### src/rtl/bios_rom_arbiter_pkg.sv
// Shared types and constants for the BIOS ROM and its read2-port arbiter.
//   word_t                 32-bit bus word
//   BIOS_ROM_ADDR_BITS     byte-address width covered by the ROM (4 KiB)
//   BIOS_ROM_READ_LATENCY  ROM read latency in cycles
//   bios_arb_tag_t         in-flight read tag: valid, requester index, error
//   bios_addr_err()        out-of-range or misaligned byte address check
package bios_rom_arbiter_pkg;

  typedef logic [31:0] word_t;

  localparam int BIOS_ROM_ADDR_BITS    = 12;
  localparam int BIOS_ROM_READ_LATENCY = 1;

  // idx is sized for the largest legal requester count (8).
  typedef struct packed {
    logic       valid;
    logic [2:0] idx;
    logic       err;
  } bios_arb_tag_t;

  function automatic logic bios_addr_err(word_t addr, int unsigned addr_bits);
    return ((addr >> addr_bits) != '0) || (addr[1:0] != 2'b00);
  endfunction

endpackage

### src/rtl/bios_rom_arbiter_if.sv
// Requester-side bus of the BIOS ROM arbiter. Signal suffixes are from the
// arbiter's point of view.
//   req_valid_i   per-requester request valid
//   req_ready_o   per-requester grant (handshake = valid & ready)
//   req_addr_i    per-requester byte address
//   resp_valid_o  per-requester one-cycle response strobe
//   resp_data_o   shared response word, qualified by resp_valid_o
//   resp_err_o    shared response error flag, qualified by resp_valid_o
// Modports: master (requesters), slave (arbiter).
interface bios_rom_arbiter_if
  import bios_rom_arbiter_pkg::*;
#(
  parameter int NUM_REQ = 3
) ();

  logic [NUM_REQ-1:0] req_valid_i;
  logic [NUM_REQ-1:0] req_ready_o;
  word_t              req_addr_i [NUM_REQ];
  logic [NUM_REQ-1:0] resp_valid_o;
  word_t              resp_data_o;
  logic               resp_err_o;

  modport master (
    output req_valid_i, req_addr_i,
    input  req_ready_o, resp_valid_o, resp_data_o, resp_err_o
  );

  modport slave (
    input  req_valid_i, req_addr_i,
    output req_ready_o, resp_valid_o, resp_data_o, resp_err_o
  );

endinterface

### src/rtl/bios_rom_arbiter_rr_arbiter.sv
// Generic N-wide round-robin grant generator with a last-grant pointer.
//   clk_i, reset_ni  clock, async active-low reset
//   req_i            request vector
//   advance_i        commit the current grant (moves the pointer)
//   gnt_o            one-hot grant, combinational
//   gnt_idx_o        index of the granted bit (valid when gnt_o != 0)
// After reset the pointer sits at N-1 so bit 0 has highest priority.
module rr_arbiter #(
  parameter int N  = 3,
  parameter int IW = (N > 1) ? $clog2(N) : 1
) (
  input  logic          clk_i,
  input  logic          reset_ni,
  input  logic [N-1:0]  req_i,
  input  logic          advance_i,
  output logic [N-1:0]  gnt_o,
  output logic [IW-1:0] gnt_idx_o
);

  logic [IW-1:0] last_q;
  logic          found;
  int            c;

  always_comb begin
    gnt_o     = '0;
    gnt_idx_o = '0;
    found     = 1'b0;
    c         = 0;
    // Scan starts one past the last grant and wraps.
    for (int k = 1; k <= N; k++) begin
      c = (int'(last_q) + k) % N;
      if (!found && req_i[c]) begin
        found     = 1'b1;
        gnt_o[c]  = 1'b1;
        gnt_idx_o = IW'(c);
      end
    end
  end

  always_ff @(posedge clk_i or negedge reset_ni) begin
    if (!reset_ni) begin
      last_q <= IW'(N - 1);
    end else if (advance_i && found) begin
      last_q <= gnt_idx_o;
    end
  end

endmodule

### src/rtl/bios_rom_arbiter.sv
// Shares the BIOS ROM read2 port between NUM_REQ requesters with a
// valid/ready handshake and round-robin arbitration, tracks reads through the
// fixed ROM latency and steers each returned word to its requester.
//   clk_i, reset_ni  clock, async active-low reset
//   bus              requester bus (bios_rom_arbiter_if.slave)
//   rom_addr_o       address to the ROM read port
//   rom_rdata_i      ROM read data, READ_LATENCY cycles after the address
// Optional: define BIOS_ROM_ARB_PRIORITY_EN to give requester 0 absolute
// priority; the others then share round-robin among themselves.
module bios_rom_arbiter
  import bios_rom_arbiter_pkg::*;
#(
  parameter int NUM_REQ       = 3,
  parameter int READ_LATENCY  = BIOS_ROM_READ_LATENCY,
  parameter int ROM_ADDR_BITS = BIOS_ROM_ADDR_BITS
) (
  input  logic                 clk_i,
  input  logic                 reset_ni,
  bios_rom_arbiter_if.slave    bus,
  output word_t                rom_addr_o,
  input  word_t                rom_rdata_i
);

  localparam int IW = $clog2(NUM_REQ);

  logic [NUM_REQ-1:0] gnt;
  logic [IW-1:0]      gnt_idx;
  logic               hs;
  word_t              gnt_addr;
  logic               gnt_err;
  word_t              hold_q;
  bios_arb_tag_t      pipe_q [READ_LATENCY];
  bios_arb_tag_t      pipe_d [READ_LATENCY];
  bios_arb_tag_t      tail;

`ifdef BIOS_ROM_ARB_PRIORITY_EN
  localparam int RR_N  = NUM_REQ - 1;
  localparam int RR_IW = (RR_N > 1) ? $clog2(RR_N) : 1;

  logic [RR_N-1:0]  rr_gnt;
  logic [RR_IW-1:0] rr_idx;

  // Grants to requester 0 must not move the shared pointer.
  rr_arbiter #(.N(RR_N), .IW(RR_IW)) u_rr (
    .clk_i     (clk_i),
    .reset_ni  (reset_ni),
    .req_i     (bus.req_valid_i[NUM_REQ-1:1]),
    .advance_i (hs & ~bus.req_valid_i[0]),
    .gnt_o     (rr_gnt),
    .gnt_idx_o (rr_idx)
  );

  always_comb begin
    if (bus.req_valid_i[0]) begin
      gnt     = NUM_REQ'(1);
      gnt_idx = '0;
    end else begin
      gnt     = {rr_gnt, 1'b0};
      gnt_idx = IW'(rr_idx) + IW'(1);
    end
  end
`else
  rr_arbiter #(.N(NUM_REQ), .IW(IW)) u_rr (
    .clk_i     (clk_i),
    .reset_ni  (reset_ni),
    .req_i     (bus.req_valid_i),
    .advance_i (hs),
    .gnt_o     (gnt),
    .gnt_idx_o (gnt_idx)
  );
`endif

  // Ready is forced low while reset is asserted, even with valid requests.
  always_comb begin
    bus.req_ready_o = gnt & {NUM_REQ{reset_ni}};
    hs              = |bus.req_ready_o;
    gnt_addr        = bus.req_addr_i[gnt_idx];
    gnt_err         = bios_addr_err(gnt_addr, ROM_ADDR_BITS);
    rom_addr_o      = hs ? gnt_addr : hold_q;
  end

  always_comb begin
    pipe_d[0]       = '0;
    pipe_d[0].valid = hs;
    pipe_d[0].idx   = 3'(gnt_idx);
    pipe_d[0].err   = hs & gnt_err;
    for (int s = 1; s < READ_LATENCY; s++) begin
      pipe_d[s] = pipe_q[s-1];
    end
  end

  always_ff @(posedge clk_i or negedge reset_ni) begin
    if (!reset_ni) begin
      for (int s = 0; s < READ_LATENCY; s++) begin
        pipe_q[s] <= '0;
      end
      hold_q <= '0;
    end else begin
      for (int s = 0; s < READ_LATENCY; s++) begin
        pipe_q[s] <= pipe_d[s];
      end
      if (hs) begin
        hold_q <= gnt_addr;
      end
    end
  end

  // The last stage lines up with the ROM data for that read.
  always_comb begin
    tail             = pipe_q[READ_LATENCY-1];
    bus.resp_valid_o = '0;
    for (int i = 0; i < NUM_REQ; i++) begin
      bus.resp_valid_o[i] = tail.valid && (tail.idx == 3'(i));
    end
    bus.resp_err_o  = tail.valid & tail.err;
    bus.resp_data_o = (tail.valid && !tail.err) ? rom_rdata_i : '0;
  end

endmodule

### src/flat_wrapper.sv
// flat-port wrapper written by rule: the top's interface ports become plain ports
module bios_rom_arbiter_flat import bios_rom_arbiter_pkg::*;
#(
  parameter int NUM_REQ       = 3,
  parameter int READ_LATENCY  = BIOS_ROM_READ_LATENCY,
  parameter int ROM_ADDR_BITS = BIOS_ROM_ADDR_BITS
)
  (clk_i, reset_ni, rom_addr_o, rom_rdata_i, bus_req_valid_i, bus_req_addr_i, bus_req_ready_o, bus_resp_valid_o, bus_resp_data_o, bus_resp_err_o);
  bios_rom_arbiter_if #(.NUM_REQ(NUM_REQ)) bus_i ();
  input  logic clk_i;
  input  logic reset_ni;
  output word_t rom_addr_o;
  input  word_t rom_rdata_i;
  input wire logic [$bits(bus_i.req_valid_i)-1:0] bus_req_valid_i;
  input wire logic [$bits(bus_i.req_addr_i)-1:0] bus_req_addr_i;
  output wire logic [$bits(bus_i.req_ready_o)-1:0] bus_req_ready_o;
  output wire logic [$bits(bus_i.resp_valid_o)-1:0] bus_resp_valid_o;
  output wire logic [$bits(bus_i.resp_data_o)-1:0] bus_resp_data_o;
  output wire logic [$bits(bus_i.resp_err_o)-1:0] bus_resp_err_o;
  assign bus_i.req_valid_i = bus_req_valid_i;
  assign bus_i.req_addr_i = {>>{bus_req_addr_i}};
  assign bus_req_ready_o = bus_i.req_ready_o;
  assign bus_resp_valid_o = bus_i.resp_valid_o;
  assign bus_resp_data_o = bus_i.resp_data_o;
  assign bus_resp_err_o = bus_i.resp_err_o;
  bios_rom_arbiter #(.NUM_REQ(NUM_REQ), .READ_LATENCY(READ_LATENCY), .ROM_ADDR_BITS(ROM_ADDR_BITS)) u_core (.clk_i(clk_i), .reset_ni(reset_ni), .bus(bus_i), .rom_addr_o(rom_addr_o), .rom_rdata_i(rom_rdata_i));
endmodule
### config.mk
export PLATFORM = ihp-sg13g2
export DESIGN_NAME = bios_rom_arbiter_flat
export DESIGN_NICKNAME = d
export VERILOG_FILES = /design/src/rtl/bios_rom_arbiter_pkg.sv /design/src/rtl/bios_rom_arbiter_if.sv /design/src/rtl/bios_rom_arbiter_rr_arbiter.sv /design/src/rtl/bios_rom_arbiter.sv /design/src/flat_wrapper.sv
export SDC_FILE = /design/constraint.sdc
export NUM_CORES = 1
export LEC_CHECK = 0
export BUFFER_PORTS_ARGS = -buffer_cell sg13g2_buf_2
export CAP_MARGIN = 0
export CORE_AREA = 24 24 133 157
export CTS_CLUSTER_DIAMETER = 50
export DETAILED_ROUTE_END_ITERATION = 16
export DIE_AREA = 0 0 157 181
export PLACE_DENSITY = 0.66
export SLEW_MARGIN = 20
export SYNTH_ARGS = -nofsm -noshare
export SYNTH_HDL_FRONTEND = slang
export SYNTH_SLANG_ARGS = --single-unit
### constraint.sdc
create_clock -name clk_i -period 1.9 [get_ports clk_i]
set_clock_uncertainty 0.05 [all_clocks]
set_input_delay 0.095 -clock clk_i [delete_from_list [all_inputs] [get_ports clk_i]]
set_output_delay 0.095 -clock clk_i [all_outputs]
set_load 0.05 [all_outputs]
# After elaboration in Yosys (flattened, before gate mapping)
# Index checks and enable logic that the tools add are counted.
word_totals:
  ram_bits: 0
  rom_bits: 0
  reg_bits: 38
  elab_cells: 73
  memories: 0
  output_inout_bits: 71
  latch_bits: 0
  inputBits: 133
classes:
  shifts: 0
  addsub: 3
  multipliers: 0
  bitwise: 6
  reduce_logical: 18
  n_eq_ne: 2
  n_mux: 29
  div: 3
  n_lt_le_gt_ge: 7
op_table:
  columns: ["cell", "n"]
  rows:
  - ["two-way mux 32 bit", 4]
  - ["greater-or-equal comparator 32 x 1 -> 1 bit (second input constant)", 3]
  - ["< comparator 32 x 4 -> 1 bit (second input constant)", 3]
  - ["remainder unit 32 x 3 -> 32 bit (second input constant)", 3]
  - ["binary-select mux 32 bit (select 2 bit)", 1]
  - ["nonzero test 32 bit", 1]
  - ["two-way mux 1 bit", 12]
  - ["logical AND 1 bit", 10]
  - ["two-way mux 3 bit", 3]
  - ["adder 2 x 2 -> 3 bit (second input constant)", 2]
  - ["binary-select mux 1 bit (select 2 bit)", 3]
  - ["demux 1 bit (select 2 bit)", 3]
  - ["two-way mux 2 bit", 3]
  - ["bitwise OR 3 bit", 2]
  - ["adder 2 x 1 -> 3 bit (second input constant)", 1]
  - ["AND 3 bit", 1]
  - ["greater-or-equal comparator 3 bit (second input constant)", 1]
  - ["logical NOT 1 bit", 3]
  - ["logical NOT 3 bit", 1]
  - ["inverter 2 -> 3 bit", 1]
  - ["OR reduction 3 bit", 1]
  - ["AND 1 bit", 2]
  - ["equality test 2 x 1 -> 1 bit (second input constant)", 1]
  - ["equality test 2 bit (second input constant)", 1]
  - ["2 further kinds", 2]

# Longest topological paths before layout
# Gate-level depths: netlist of run 1.
logic_depth:
  ltp_word: 19
  ltp_mapped: 9
  ltp_nobuf: 7

# Modules after synthesis
# A second synthesis of run 1 with hierarchy kept.
hier_totals:
  cells_unflattened: 268
  hier_area_um2: 4298.9
modules_own_cells:
  columns: ["mod", "cells_per_inst", "n_inst", "area_each_um2", "seq_area_each_um2"]
  rows:
  - ["bios_rom_arbiter", 240, 1, 3966.9, 1763.6]
  - ["rr_arbiter", 28, 1, 332.0, 98.0]

# Least setup slack after synthesis of run 1
# OpenSTA, ideal clock, no wires.
synth_path:
  path_kind: "register to register"
  from: "register u_core.u_rr.last_q[0]"
  to: "register u_core.hold_q[10]"
  path_buffers: 3
  path_stages_with_launch: 10
  period_less_slack_ns: 1.720
  t_arrival_ns: 1.391
  required_time_ns: 1.570
  setup_ns: 0.280
  path_slack_ns: 0.180
  path_cell_list: "dfrbpq_1 > and2_1 > a221oi_1 > buf_4 > buf_4 > buf_2 > nand2_1 > a21oi_1 > a21oi_1 > o21ai_1"
synth_via:
  elab_chain_len: 17
  elab_cells_between_ends: 51
  cone_classes: "3 x add/sub; 3 x div; 6 x order compare; 27 x mux; 4 x bitwise; 8 x reduce/logical"
synth_lines:
  columns: ["element", "line_no", "source"]
  rows:
  - ["from (decl)", "bios_rom_arbiter_rr_arbiter.sv:20", "logic [IW-1:0] last_q;"]
  - ["from (signal assigned)", "bios_rom_arbiter_rr_arbiter.sv:42", "last_q <= IW'(N - 1);"]
  - ["from (signal assigned)", "bios_rom_arbiter_rr_arbiter.sv:44", "last_q <= gnt_idx_o;"]
  - ["adder 2 x 1 -> 3 bit", "bios_rom_arbiter_rr_arbiter.sv:31", "c = (int'(last_q) + k) % N;"]
  - ["remainder unit 32 x 3 -> 32 bit", "bios_rom_arbiter_rr_arbiter.sv:31", null]
  - ["binary-select mux 1 bit (select 2 bit)", "bios_rom_arbiter_rr_arbiter.sv:32", "if (!found && req_i[c]) begin"]
  - ["two-way mux 1 bit (implied by the code) (2 in a row)", "bios_rom_arbiter_rr_arbiter.sv:32", null]
  - ["two-way mux 1 bit", "bios_rom_arbiter_rr_arbiter.sv:32", null]
  - ["logical NOT 1 bit", "bios_rom_arbiter_rr_arbiter.sv:32", null]
  - ["logical AND 1 bit", "bios_rom_arbiter_rr_arbiter.sv:32", null]
  - ["two-way mux 1 bit", "bios_rom_arbiter_rr_arbiter.sv:32", null]
  - ["logical NOT 1 bit", "bios_rom_arbiter_rr_arbiter.sv:32", null]
  - ["logical AND 1 bit", "bios_rom_arbiter_rr_arbiter.sv:32", null]
  - ["two-way mux 2 bit *", "bios_rom_arbiter_rr_arbiter.sv:32", null]
  - ["net u_core.gnt_idx[0]", "bios_rom_arbiter.sv:27", "logic [IW-1:0] gnt_idx;"]
  - ["inverter 2 -> 3 bit (implied by the code) *", "bios_rom_arbiter.sv:77", "gnt_addr = bus.req_addr_i[gnt_idx];"]
  - ["binary-select mux 32 bit (select 2 bit) *", "bios_rom_arbiter.sv:77", null]
  - ["two-way mux 32 bit (implied by the code) * (2 in a row)", "bios_rom_arbiter.sv:77", null]
  - ["two-way mux 32 bit *", null, null]
  - ["net rom_addr_o[10]", "flat_wrapper.sv:12", "output word_t rom_addr_o;"]
  - ["to (signal assigned)", "bios_rom_arbiter.sv:103", "hold_q <= gnt_addr;"]
  - ["to (decl)", "bios_rom_arbiter.sv:31", "word_t hold_q;"]
# The timed path passes the listed nets; every way through them passes the cells marked *. The select of a mux whose other input is x is not followed.
# A chain may end at the register's enable or synchronous reset.

# Worst setup path after layout of run 1
layout_path:
  from: "register u_core.u_rr.last_q[0]"
  to: "output rom_addr_o[15]"
layout_via:
  elab_chain_len: 17
  elab_cells_between_ends: 51
  cone_classes: "3 x add/sub; 3 x div; 6 x order compare; 27 x mux; 4 x bitwise; 8 x reduce/logical"
layout_lines:
  columns: ["element", "line_no"]
  rows:
  - ["parallel branches: the longest is 16 deep, another holds remainder unit 32 x 3 -> 32 bit", null]
  - ["two-way mux 32 bit *", null]
  - ["to (decl)", "flat_wrapper.sv:12"]
# Mark *: on every way between the ends. The select of a mux whose other input is x is not followed.

==> flow_metrics.env, run 1 <==
export IMPL_status="completed"
export IMPL_peakVddDrop_mv=5.10
export IMPL_drv_fanout=0
export IMPL_nNetsFinal=706
export IMPL_rsz0062_at_grt="no"
export IMPL_ys_seq_area_share_pct=38.5
export IMPL_cts_max_level=3
export IMPL_clk_pin_slew_ns=0.04
export IMPL_ant_nets=0
export IMPL_io_pins=204
export IMPL_nWellTaps=0
export IMPL_yosys_area_top_type_share_pct=38.5
export IMPL_initial_core_util_pct=34.5
export IMPL_grt_start_max_net_pins=9
export IMPL_io_buffers=203
export IMPL_drc=0
export IMPL_cp_slowest_stage_delay_ns=0.27
export IMPL_fmaxAchievable_mhz=581
export IMPL_numCtsBuffers=9
export IMPL_synth_common_cells="and2_1 (47), o21ai_1 (44), dfrbpq_1 (38)"
export IMPL_synth_compound_area_share_pct=19.8
export IMPL_synth_seq_cells=38
export IMPL_drt_iter0_drc=189
export IMPL_drv_cap=0
export IMPL_avgViaCountPerCell=5.45
export IMPL_wl_metal3_um=7400
export IMPL_clock_path_buffers=2
export IMPL_clock_sinks=38
export IMPL_grt_antenna_before_repair=0
export IMPL_synth_simple_area_share_pct=23.9
export IMPL_tns_ns=0
export IMPL_post_route_cells_drive_above_1_share_pct=39.1
export IMPL_slowest_stage="a21oi_1"
export IMPL_critPathMaxFanout=7
export IMPL_syn_nets=475
export IMPL_cp_num_buf_inv=2
export IMPL_ctsHoldBuffers=0
export IMPL_cp_top_family="compound AO/OA/AOI/OAI gates"
export IMPL_hpwl_um=15000
export IMPL_synthTopCellsByArea="dfrbpq_1 (38%), mux2_1 (9.8%), and2_1 (8.8%)"
export IMPL_routed_wl_um=17000
export IMPL_nFillCells=894
export IMPL_grt_pass1_wl_um=23900
export IMPL_tritoncts="done"
export IMPL_yosysUniqueCellTypes=26
export IMPL_final_max_slew_viol_count=0
export IMPL_clkLatencyLatePin_ns=0.21
export IMPL_grt_ovfl_total=0
export IMPL_instances_no_fill=573
export IMPL_p_leak_nw=478
export IMPL_num_vias=3120
export IMPL_endpoint_kind="primary output"
export IMPL_crit_chain="and2_1 -> a21oi_1 -> buf_1 -> o21ai_1 -> a22oi_1 -> mux2_1 -> buf_2"
export IMPL_metal2Wirelength_um=9170
export IMPL_fin_crit_ns=1.72
export IMPL_cts_root_buf="buf_4"
export IMPL_cp_start_kind="flip-flop"
export IMPL_gp_congestion=0.619
export IMPL_core_area_sq_um=14000
export IMPL_top_layer_used="Metal5"
export IMPL_worstPathRequired_ns=1.75
export IMPL_power_density_nw_per_um2=531
export IMPL_dr_wl_metal4_um=366
export IMPL_syn_to_final_growth_pct=42.8
export IMPL_synth_area_per_cell_sq_um=14.1
export IMPL_min_period_over_period_pct=90.6
export IMPL_max_slew_margin_pct=87.3
export IMPL_synthMuxAreaShare_pct=9.75
export IMPL_synth_xor_area_share_pct=0
export IMPL_synth_largest_area_cell="dfrbpq_1"
export IMPL_syn_cell_area_sq_um=4840
export IMPL_drt_pass1_iter_count=4
export IMPL_hold_viol_final=0
export IMPL_dieArea_sq_um=28400
export IMPL_tightest_slew_ns=0.319
export IMPL_synthCells=342
export IMPL_die_height_um=181
export IMPL_wire_per_inst_um=29.6
export IMPL_arrival_ns=1.58
export IMPL_setup_viol=0
export IMPL_grt_total_usage_pct=7.71
export IMPL_yosysMostFrequentCell="and2_1"
export IMPL_grt_pass1_vias=3181
export IMPL_n_antenna_cell=0
export IMPL_die_w_um=157
export IMPL_rows=34
export IMPL_synth_comb_area_leader="simple AND/OR/NAND/NOR gates"
export IMPL_synth_ff_type="dfrbpq_1"
export IMPL_post_place_cells=560
export IMPL_yosysWarnings=1
export IMPL_min_path_type="primary input to asynchronous set/reset pin"
export IMPL_crit_type="flip-flop to primary output"
==> final timing paths <==
kind	from	to	slack, ns	cells past startpoint
min reg2reg	u_core.hold_q[10]	u_core.hold_q[10]	0.24	2
max in group asynchronous	reset_ni	u_core.hold_q[14]	0.78	5
min in group clk_i	bus_req_addr_i[7]	u_core.hold_q[7]	0.06	3
min	reset_ni	u_core.hold_q[8]	0.05	1
max reg2reg	u_core.u_rr.last_q[0]	u_core.pipe_q[0]	0.24	9
max	u_core.u_rr.last_q[0]	rom_addr_o[15]	0.18	7
==> layer usage <==
layer	GRT usage [%]	vias up
Metal1	-	1656
Metal2	19.8	1407
Metal3	11.8	55
Metal4	0	2
Metal5	0	-
==> stage by stage <==
step           hold slack (ns)  worst slack, ns  instance area (sq um)  power, mW  utilization (%)
3_3_place_gp             0.231            0.274                   6730       3.29             48.0
2_1_floorplan            0.142            0.180                   4840       2.77                -
4_1_cts                 0.0386           0.0615                   6880       3.67             49.1
5_1_grt                 0.0260          0.00288                   6910       3.86             49.3
6_report                0.0469            0.180                   6910       3.67             49.3
3_5_place_dp             0.234            0.210                   6730       3.31             48.0
==> cells in the final DEF (no fill, tap or decap) <==
cell type  count
a21o_1         1
a21oi_1       30
a21oi_2        1
a221oi_1       9
a22oi_1       12
and2_1        47
and3_1         9
and4_1         1
buf_1         37
buf_2        207
buf_4         10
dfrbpq_1      37
dfrbpq_2       1
inv_1         29
mux2_1        26
nand2_1       34
nand2_2        1
nand2b_1      10
nand2b_2       2
nand3_1        2
nor2_1        13
nor2_2         1
nor3_1         2
nor4_1         3
nor4_2         1
o21ai_1       44
or2_1          2
or4_1          1
==> layout make-up <==
| type | count | area (sq um) | share of cell area (%) |
|---|---|---|---|
| Timing Repair Buffer | 245 | 2160 | 31.3 |
| Inverter | 27 | 147 | 2.13 |
| Multi-Input combinational cell | 252 | 2590 | 37.5 |
| Sequential cell | 38 | 1860 | 27.0 |
| Clock buffer | 9 | 131 | 1.89 |
| Clock inverter | 2 | 10.9 | 0.158 |
==> registers in the layout, summed over array words and instances, names as in the netlist <==
signal              cells
u_core.hold_q          32
u_core.pipe_q           4
u_core.u_rr.last_q      2
==> logic make-up after synthesis <==
family                 Yosys count
DFF                             38
muxes                           26
buffers and inverters           52
and+or+nand+nor                129
AOI/OAI and AO/OA               97
==> worst reg2reg max path, stage delays in order, from the launching register on <==
cell and delay (ns):
dfrbpq_1 0.21, and2_1 0.11, a221oi_1 0.17, buf_1 0.12, buf_1 0.15, buf_2 0.16, a22oi_1 0.12, nor4_1 0.19
and4_1 0.20, a21oi_1 0.06
==> report_power, final <==
part | switching (mW) | total, mW | internal, mW
combinational | 1.17 | 1.78 | 0.605
sequential | 0.0737 | 1.55 | 1.47
clock | 0.169 | 0.346 | 0.176
==> repair_timing <==
action	4_1_cts	5_1_grt
setup buffers	1	1
resized for setup	1	7
pin swaps	1	1
endpoints found under the setup margin	4	17
(Power assumes the default switching activity.)
==> run 2, diff against run 1 <==
--- a/config.mk
+++ b/config.mk
@@ -7,11 +7,11 @@
 export LEC_CHECK = 0
 export BUFFER_PORTS_ARGS = -buffer_cell sg13g2_buf_2
 export CAP_MARGIN = 0
-export CORE_AREA = 24 24 133 157
+export CORE_AREA = 24 24 126 149
 export CTS_CLUSTER_DIAMETER = 50
 export DETAILED_ROUTE_END_ITERATION = 16
-export DIE_AREA = 0 0 157 181
-export PLACE_DENSITY = 0.66
+export DIE_AREA = 0 0 150 173
+export PLACE_DENSITY = 0.74
 export SLEW_MARGIN = 20
 export SYNTH_ARGS = -nofsm -noshare
 export SYNTH_HDL_FRONTEND = slang
==> run 2 against run 1 <==
Total power fell by 0.28%; combinational power is essentially flat; sequential cell count stayed put; maximum frequency shrank 0.37%; non-clock buffer count increased by 6; worst hold slack improved by 0.012 ns; sequential share of layout area fell by 0.15 points; largest power group unchanged; clock-buffer cell count did not move; global-route usage rose by 0.57 points; die area fell by 8.7%; register-to-register slack improved by 0.02 ns; critical endpoint is now rom_addr_o[24]; clock power barely moved.
==> flow_metrics.env, run 2 (synthesis gave the netlist of run 1 again) <==
export IMPL_post_route_cells_drive_above_1_share_pct=38.2
export IMPL_wire_per_inst_um=28.7
export IMPL_status="completed"
export IMPL_rsz0062_at_grt="no"
export IMPL_drc=0
export IMPL_tritoncts="done"
export IMPL_arrival_ns=1.58
export IMPL_drt_iter0_drc=188
export IMPL_min_to="u_core.hold_q[3]"
export IMPL_grt_pass1_wl_um=23300
export IMPL_die_height_um=173
export IMPL_clock_sinks=38
export IMPL_cts_root_buf="buf_4"
export IMPL_cp_slowest_stage_delay_ns=0.21
export IMPL_nNetsFinal=712
export IMPL_initial_core_util_pct=39.3
export IMPL_grt_ovfl_total=0
export IMPL_max_slew_margin_pct=90.1
export IMPL_multiInputGateArea_sq_um=2590
export IMPL_cp_top_family="buffers and inverters"
export IMPL_routed_wl_um=16600
export IMPL_syn_to_final_growth_pct=43.4
export IMPL_min_period_over_period_pct=90.9
export IMPL_largest_reg_flops=32
export IMPL_n_antenna_cell=0
export IMPL_crit_chain="nand2b_2 -> buf_1 -> buf_1 -> and3_1 -> a221oi_1 -> o21ai_1 -> mux2_1 -> buf_2"
export IMPL_grt_antenna_before_repair=0
export IMPL_worstPathRequired_ns=1.75
export IMPL_grt_total_usage_pct=8.29
export IMPL_worst_path_most_repeated_cell="buf_1"
export IMPL_drv_cap=0
export IMPL_rows=32
export IMPL_drv_fanout=0
export IMPL_core_area_sq_um=12300
export IMPL_grt_start_max_net_pins=9
export IMPL_nFillCells=757
export IMPL_gp_congestion=0.615
export IMPL_tns_ns=0
export IMPL_critPathMaxFanout=8
export IMPL_metal2Wirelength_um=8350
export IMPL_p_leak_nw=370
export IMPL_clock_path_buffers=2
export IMPL_dpl_cell_area_sq_um=6760
export IMPL_nWellTaps=0
export IMPL_setup_ws_ns=0.173
export IMPL_rr_startpoint="u_core.u_rr.last_q[0]"
export IMPL_design_area_sq_um=6940
export IMPL_clk_pin_slew_ns=0.04
export IMPL_num_vias=3199
export IMPL_dieArea_sq_um=26000
export IMPL_p_int_mw=2.26
export IMPL_wl_metal3_um=7380
export IMPL_whs_path_depth=3
export IMPL_slowest_stage="dfrbpq_1"
export IMPL_cp_num_buf_inv=3
export IMPL_dp_slack_ns=0.234
export IMPL_largest_register="u_core.hold_q"
export IMPL_reg2reg_to="u_core.pipe_q[0]"
export IMPL_ctsHoldBuffers=0
export IMPL_cp_start_kind="flip-flop"
export IMPL_power_frac_seq_pct=42.2
export IMPL_p_sw_mw=1.40
export IMPL_crit_type="flip-flop to primary output"
export IMPL_peakVddDrop_mv=6.50
export IMPL_min_path_type="primary input to flip-flop"
export IMPL_drt_pass1_iter_count=4
export IMPL_ant_nets=0
export IMPL_swShare_pct=38.3
export IMPL_comb_power_share_pct=48.4
export IMPL_hold_start="bus_req_addr_i[3]"
export IMPL_hold_viol_final=0
export IMPL_power_density_nw_per_um2=527
export IMPL_clockPowerShare_pct=9.4
export IMPL_final_cell_mix="buf_2 (206), and2_1 (47), buf_1 (45)"
export IMPL_avgViaCountPerCell=5.53
export IMPL_fin_crit_ns=1.73
export IMPL_layout_commonest_cell="buf_2"
export IMPL_regArea_sq_um=1860
export IMPL_cp_depth=8
export IMPL_cts_max_level=3
export IMPL_grt_pass1_vias=3206
export IMPL_io_buffers=203
export IMPL_dr_wl_metal4_um=904
export IMPL_post_route_util_pct=56.4
export IMPL_tightest_slew_ns=0.249
export IMPL_clkLatencyLatePin_ns=0.21
export IMPL_io_pins=204
export IMPL_top_regs="u_core.hold_q (32), u_core.pipe_q (4), u_core.u_rr.last_q (2)"
export IMPL_endpoint_kind="primary output"
export IMPL_fmaxAchievable_mhz=579
export IMPL_rrSetupSlack_ns=0.26
export IMPL_die_w_um=150
export IMPL_reg2reg_depth=9
export IMPL_critPathLaunch="u_core.u_rr.last_q[0]"
export IMPL_numCtsBuffers=9
export IMPL_hpwl_um=14700
export IMPL_final_max_slew_viol_count=0
export IMPL_setup_viol=0
## run 2: worst reg2reg max path, stage by stage (launching register included)
cell and delay [ns]:
dfrbpq_1 0.21, nand2b_2 0.17, buf_1 0.12, buf_1 0.14, and3_1 0.12, a221oi_1 0.17
o21ai_1 0.11, or4_1 0.23, nor4_2 0.12, a21oi_1 0.09
## run 2: how the worst max path moves through the flow
stage                   endpoint  slack (ns)
4_1_cts            rom_addr_o[6]       0.003
2_1_floorplan  u_core.hold_q[10]        0.18
3_3_place_gp    u_core.pipe_q[0]        0.26
3_5_place_dp       rom_addr_o[5]        0.23
6_report          rom_addr_o[24]        0.17
5_1_grt           rom_addr_o[24]       0.005
## run 2: power groups by stage
stage	sequential [mW]	combinational, mW	clock, mW
2_1_floorplan	1.53	1.25	0
3_3_place_gp	1.55	1.73	0
3_5_place_dp	1.55	1.75	0
4_1_cts	1.55	1.76	0.356
5_1_grt	1.57	1.90	0.386
6_report	1.54	1.77	0.345
## run 2: through the flow
| stage | power, mW | std cells | hold slack, ns |
|---|---|---|---|
| final | 3.66 | 579 | 0.0592 |
| after detailed placement | 3.30 | 564 | 0.233 |
| after floorplan | 2.77 | 342 | 0.142 |
| after global routing | 3.85 | 579 | 0.0558 |
| after global placement | 3.28 | 564 | 0.232 |
| after CTS | 3.66 | 575 | 0.0528 |
## run 2: routing by layer
layer | global-route usage, % | part of all wire, % | vias to the layer above
Metal2 | 20.7 | 50 | 1431
Metal4 | 0.462 | 5.4 | 0
Metal3 | 12.8 | 44 | 101
Metal1 | - | - | 1667
Metal5 | 0 | 0 | -
## run 2: what timing repair did
action | in CTS | in global routing
gates resized for setup | 1 | 3
pin swaps | 1 | 1
hold endpoints to repair | 0 | 0
setup endpoints to repair | 5 | 15
setup buffers | 0 | 4
## run 2: area by class of cell
| class | count | share of cell area [%] |
|---|---|---|
| multi-input cells | 252 | 37.4 |
| clock inverters | 2 | 0.157 |
| flip-flops and latches | 38 | 26.8 |
| inverters | 27 | 2.12 |
| clock buffers | 9 | 1.88 |
| repair buffers | 251 | 31.6 |
==> run 3, diff against run 2 <==
--- a/config.mk
+++ b/config.mk
@@ -5,14 +5,15 @@
 export SDC_FILE = /design/constraint.sdc
 export NUM_CORES = 1
 export LEC_CHECK = 0
-export BUFFER_PORTS_ARGS = -buffer_cell sg13g2_buf_2
+export BUFFER_PORTS_ARGS = -buffer_cell sg13g2_buf_4
 export CAP_MARGIN = 0
-export CORE_AREA = 24 24 126 149
+export CORE_AREA = 24 24 123 145
 export CTS_CLUSTER_DIAMETER = 50
 export DETAILED_ROUTE_END_ITERATION = 16
-export DIE_AREA = 0 0 150 173
-export PLACE_DENSITY = 0.74
+export DIE_AREA = 0 0 147 169
+export PLACE_DENSITY = 0.76
 export SLEW_MARGIN = 20
 export SYNTH_ARGS = -nofsm -noshare
 export SYNTH_HDL_FRONTEND = slang
+export SYNTH_HIERARCHICAL = 1
 export SYNTH_SLANG_ARGS = --single-unit
==> constraint.sdc (replaced) <==
create_clock -name clk_i -period 1.52 [get_ports clk_i]
set_clock_uncertainty 0.05 [all_clocks]
set_input_delay 0.076 -clock clk_i [delete_from_list [all_inputs] [get_ports clk_i]]
set_output_delay 0.076 -clock clk_i [all_outputs]
set_load 0.05 [all_outputs]
==> run 3 against run 2 <==
The flow now finishes with violations (negative setup slack); via count up 1.1%; final cell count shrank 0.69%; setup slack got worse by 0.40 ns; final area rose by 36%; clock power is 49% higher; register-to-register slack got worse by 0.42 ns; critical path type unchanged; critical endpoint is now rom_addr_o[8].
==> flow_metrics.env, run 3 <==
export IMPL_status="finished, violations left"
export IMPL_failed_checks="negative setup slack"
export IMPL_power_density_nw_per_um2=853
export IMPL_design_area_sq_um=9460
export IMPL_cp_start_kind="flip-flop"
export IMPL_dieArea_sq_um=24800
export IMPL_grt_ovfl_total=0
export IMPL_slowest_stage="dfrbpq_2"
export IMPL_ant_nets=0
export IMPL_drt_pass1_iter_count=4
export IMPL_avgViaCountPerCell=5.62
export IMPL_ys_seq_area_share_pct=43.3
export IMPL_rrSetupSlack_ns=-0.16
export IMPL_peakVddDrop_mv=9.38
export IMPL_critPathMaxFanout=8
export IMPL_finalPower_mw=8.07
export IMPL_n_antenna_cell=0
export IMPL_reg2reg_to="u_core/pipe_q[0]"
export IMPL_io_buffers=203
export IMPL_p_leak_nw=265
export IMPL_syn_cell_area_sq_um=4300
export IMPL_tritoncts="done"
export IMPL_synth_common_cells="and2_1 (38), dfrbpq_1 (38), nor2_1 (36)"
export IMPL_wire_per_inst_um=33.3
export IMPL_syn_nets=401
export IMPL_grt_antenna_before_repair=0
export IMPL_min_path_type="primary input to asynchronous set/reset pin"
export IMPL_clock_sinks=38
export IMPL_synth_ff_type="dfrbpq_1"
export IMPL_initial_core_util_pct=37.1
export IMPL_io_pins=204
export IMPL_critPathLaunch="u_core/u_rr/last_q[0]"
export IMPL_rows=31
export IMPL_clk_pin_slew_ns=0.04
export IMPL_yosysUniqueCellTypes=23
export IMPL_largest_register="u_core/hold_q"
export IMPL_hold_viol_final=0
export IMPL_layout_commonest_cell="buf_4"
export IMPL_clkLatencyLatePin_ns=0.22
export IMPL_drv_fanout=0
export IMPL_routed_wl_um=19100
export IMPL_setup_ws_ns=-0.225
export IMPL_dp_slack_ns=0.0119
export IMPL_worst_path_most_repeated_cell="buf_16"
export IMPL_die_height_um=169
export IMPL_setup_viol=37
export IMPL_final_cell_mix="buf_4 (181), buf_1 (67), buf_8 (48)"
export IMPL_core_area_sq_um=11600
export IMPL_max_slew_margin_pct=89.2
export IMPL_fmaxAchievable_mhz=573
export IMPL_crit_chain="nand2_2 -> o21ai_1 -> nor2b_2 -> buf_8 -> buf_16 -> buf_16 -> buf_16 -> buf_16 -> mux2_1 -> a22oi_1 -> a21oi_2 -> buf_8"
export IMPL_synth_largest_area_cell="dfrbpq_1"
export IMPL_nWellTaps=0
export IMPL_post_route_cells_drive_above_1_share_pct=58.8
export IMPL_synth_area_per_cell_sq_um=16.0
export IMPL_cp_top_family="buffers and inverters"
export IMPL_cp_slowest_stage_delay_ns=0.22
export IMPL_rsz0062_at_grt="yes"
export IMPL_cts_root_buf="buf_4"
export IMPL_cp_num_buf_inv=6
export IMPL_reg2reg_depth=14
export IMPL_arrival_ns=1.62
export IMPL_endpoint_kind="primary output"
export IMPL_rr_startpoint="u_core/u_rr/last_q[0]"
export IMPL_top_regs="u_core/hold_q (32), u_core/pipe_q (4), u_core/u_rr/last_q (2)"
export IMPL_yosys_area_top_type_share_pct=43.3
export IMPL_yosysWarnings=5
export IMPL_worstPathRequired_ns=1.39
export IMPL_min_period_over_period_pct=115
export IMPL_die_w_um=147
export IMPL_grt_total_usage_pct=9.78
export IMPL_numCtsBuffers=9
export IMPL_syn_to_final_growth_pct=120
export IMPL_largest_reg_flops=32
export IMPL_drv_cap=0
export IMPL_num_vias=3233
export IMPL_gp_congestion=0.655
export IMPL_fin_crit_ns=1.75
export IMPL_clock_path_buffers=2
export IMPL_synthCells=268
export IMPL_crit_type="flip-flop to primary output"
export IMPL_hpwl_um=14600
export IMPL_drt_iter0_drc=220
export IMPL_cts_max_level=3
export IMPL_final_max_slew_viol_count=0
export IMPL_grt_pass1_vias=3261
export IMPL_tightest_slew_ns=0.270
export IMPL_drc=0
export IMPL_synth_seq_cells=38
export IMPL_grt_start_max_net_pins=9
export IMPL_nNetsFinal=703
export IMPL_synthTopCellsByArea="dfrbpq_1 (43%), mux2_1 (14%), a22oi_1 (8.3%)"
export IMPL_grt_pass1_wl_um=26100
export IMPL_dpl_cell_area_sq_um=7780
## run 3: changes by cell type after synthesis, moves of 8 or more
cell	previous run	this run
and2_1	47	38
nor2_1	14	36
a221oi_1	9	0
nand2b_1	10	2
and3_1	9	1
o21ai_1	44	7
nand2_1	35	3
inv_1	27	4
a22oi_1	12	33
## run 3: worst max-delay path by stage
stage / to / slack [ns] / depth (start not counted)
2_1_floorplan: u_core/hold_q[25] / -0.008 / 10
3_3_place_gp: u_core/pipe_q[0] / 0.03 / 11
3_5_place_dp: u_core/pipe_q[0] / 0.01 / 11
4_1_cts: rom_addr_o[4] / -0.13 / 12
5_1_grt: rom_addr_o[8] / -0.32 / 12
6_report: rom_addr_o[8] / -0.23 / 12
## run 3: repair_timing
action                                 4_1_cts  5_1_grt
setup endpoints to repair                   33       43
hold buffers                                 1        1
endpoints found under the hold margin        1        1
resized for setup                          107       30
pin swaps                                   43       39
setup buffers                               36       21
## run 3: through the flow
stage	std cells	utilization (%)	setup TNS, ns	hold WS [ns]
finish	575	81.7	-6.05	0.0273
global route	575	81.7	-9.90	0.00990
CTS	558	78.2	-2.96	0.00894
detailed placement	505	67.2	0	0.199
global placement	505	67.2	0	0.215
floorplan	268	-	-0.162	0.105
## run 3: layout make-up
type                       instances  area [sq um]
timing repair buffer             314          4930
multi-input combinational        203          2470
fill                             418          2120
sequential                        38          1870
clock buffer                      14           167
inverter                           4          25.4
clock inverter                     2          10.9
## run 3: cell families after synthesis
family / after synthesis / synth area share (%)
muxes: 32 / 13.5
and+or+nand+nor: 95 / 19.0
DFF: 38 / 43.3
AOI/OAI and AO/OA: 76 / 17.5
buffers and inverters: 27 / 6.67
## run 3: worst reg2reg max path: stages (launching register included)
cell,delay (ns)
dfrbpq_2,0.22
nor2b_2,0.06
nand2_2,0.04
o21ai_1,0.07
nor2b_2,0.07
buf_8,0.10
buf_2,0.08
nor2b_2,0.03
buf_8,0.09
buf_16,0.08
a22oi_1,0.13
buf_1,0.12
nand4_1,0.15
nor4_2,0.17
a21oi_1,0.09
## run 3: metal layers
metal / part of all wire [%] / routed length [um] / track usage [%] / vias to the layer above
Metal1: - / - / - / 1591
Metal5: 0 / 0 / 0 / -
Metal4: 3.9 / 740 / 0.111 / 0
Metal2: 52 / 9920 / 24.9 / 1518
Metal3: 44 / 8480 / 15.2 / 124
## run 3: report_power, final
| group | total [mW] | switching [mW] | internal, mW |
|---|---|---|---|
| combinational | 5.41 | 2.68 | 2.72 |
| sequential | 2.15 | 0.158 | 1.99 |
| clock | 0.515 | 0.257 | 0.258 |
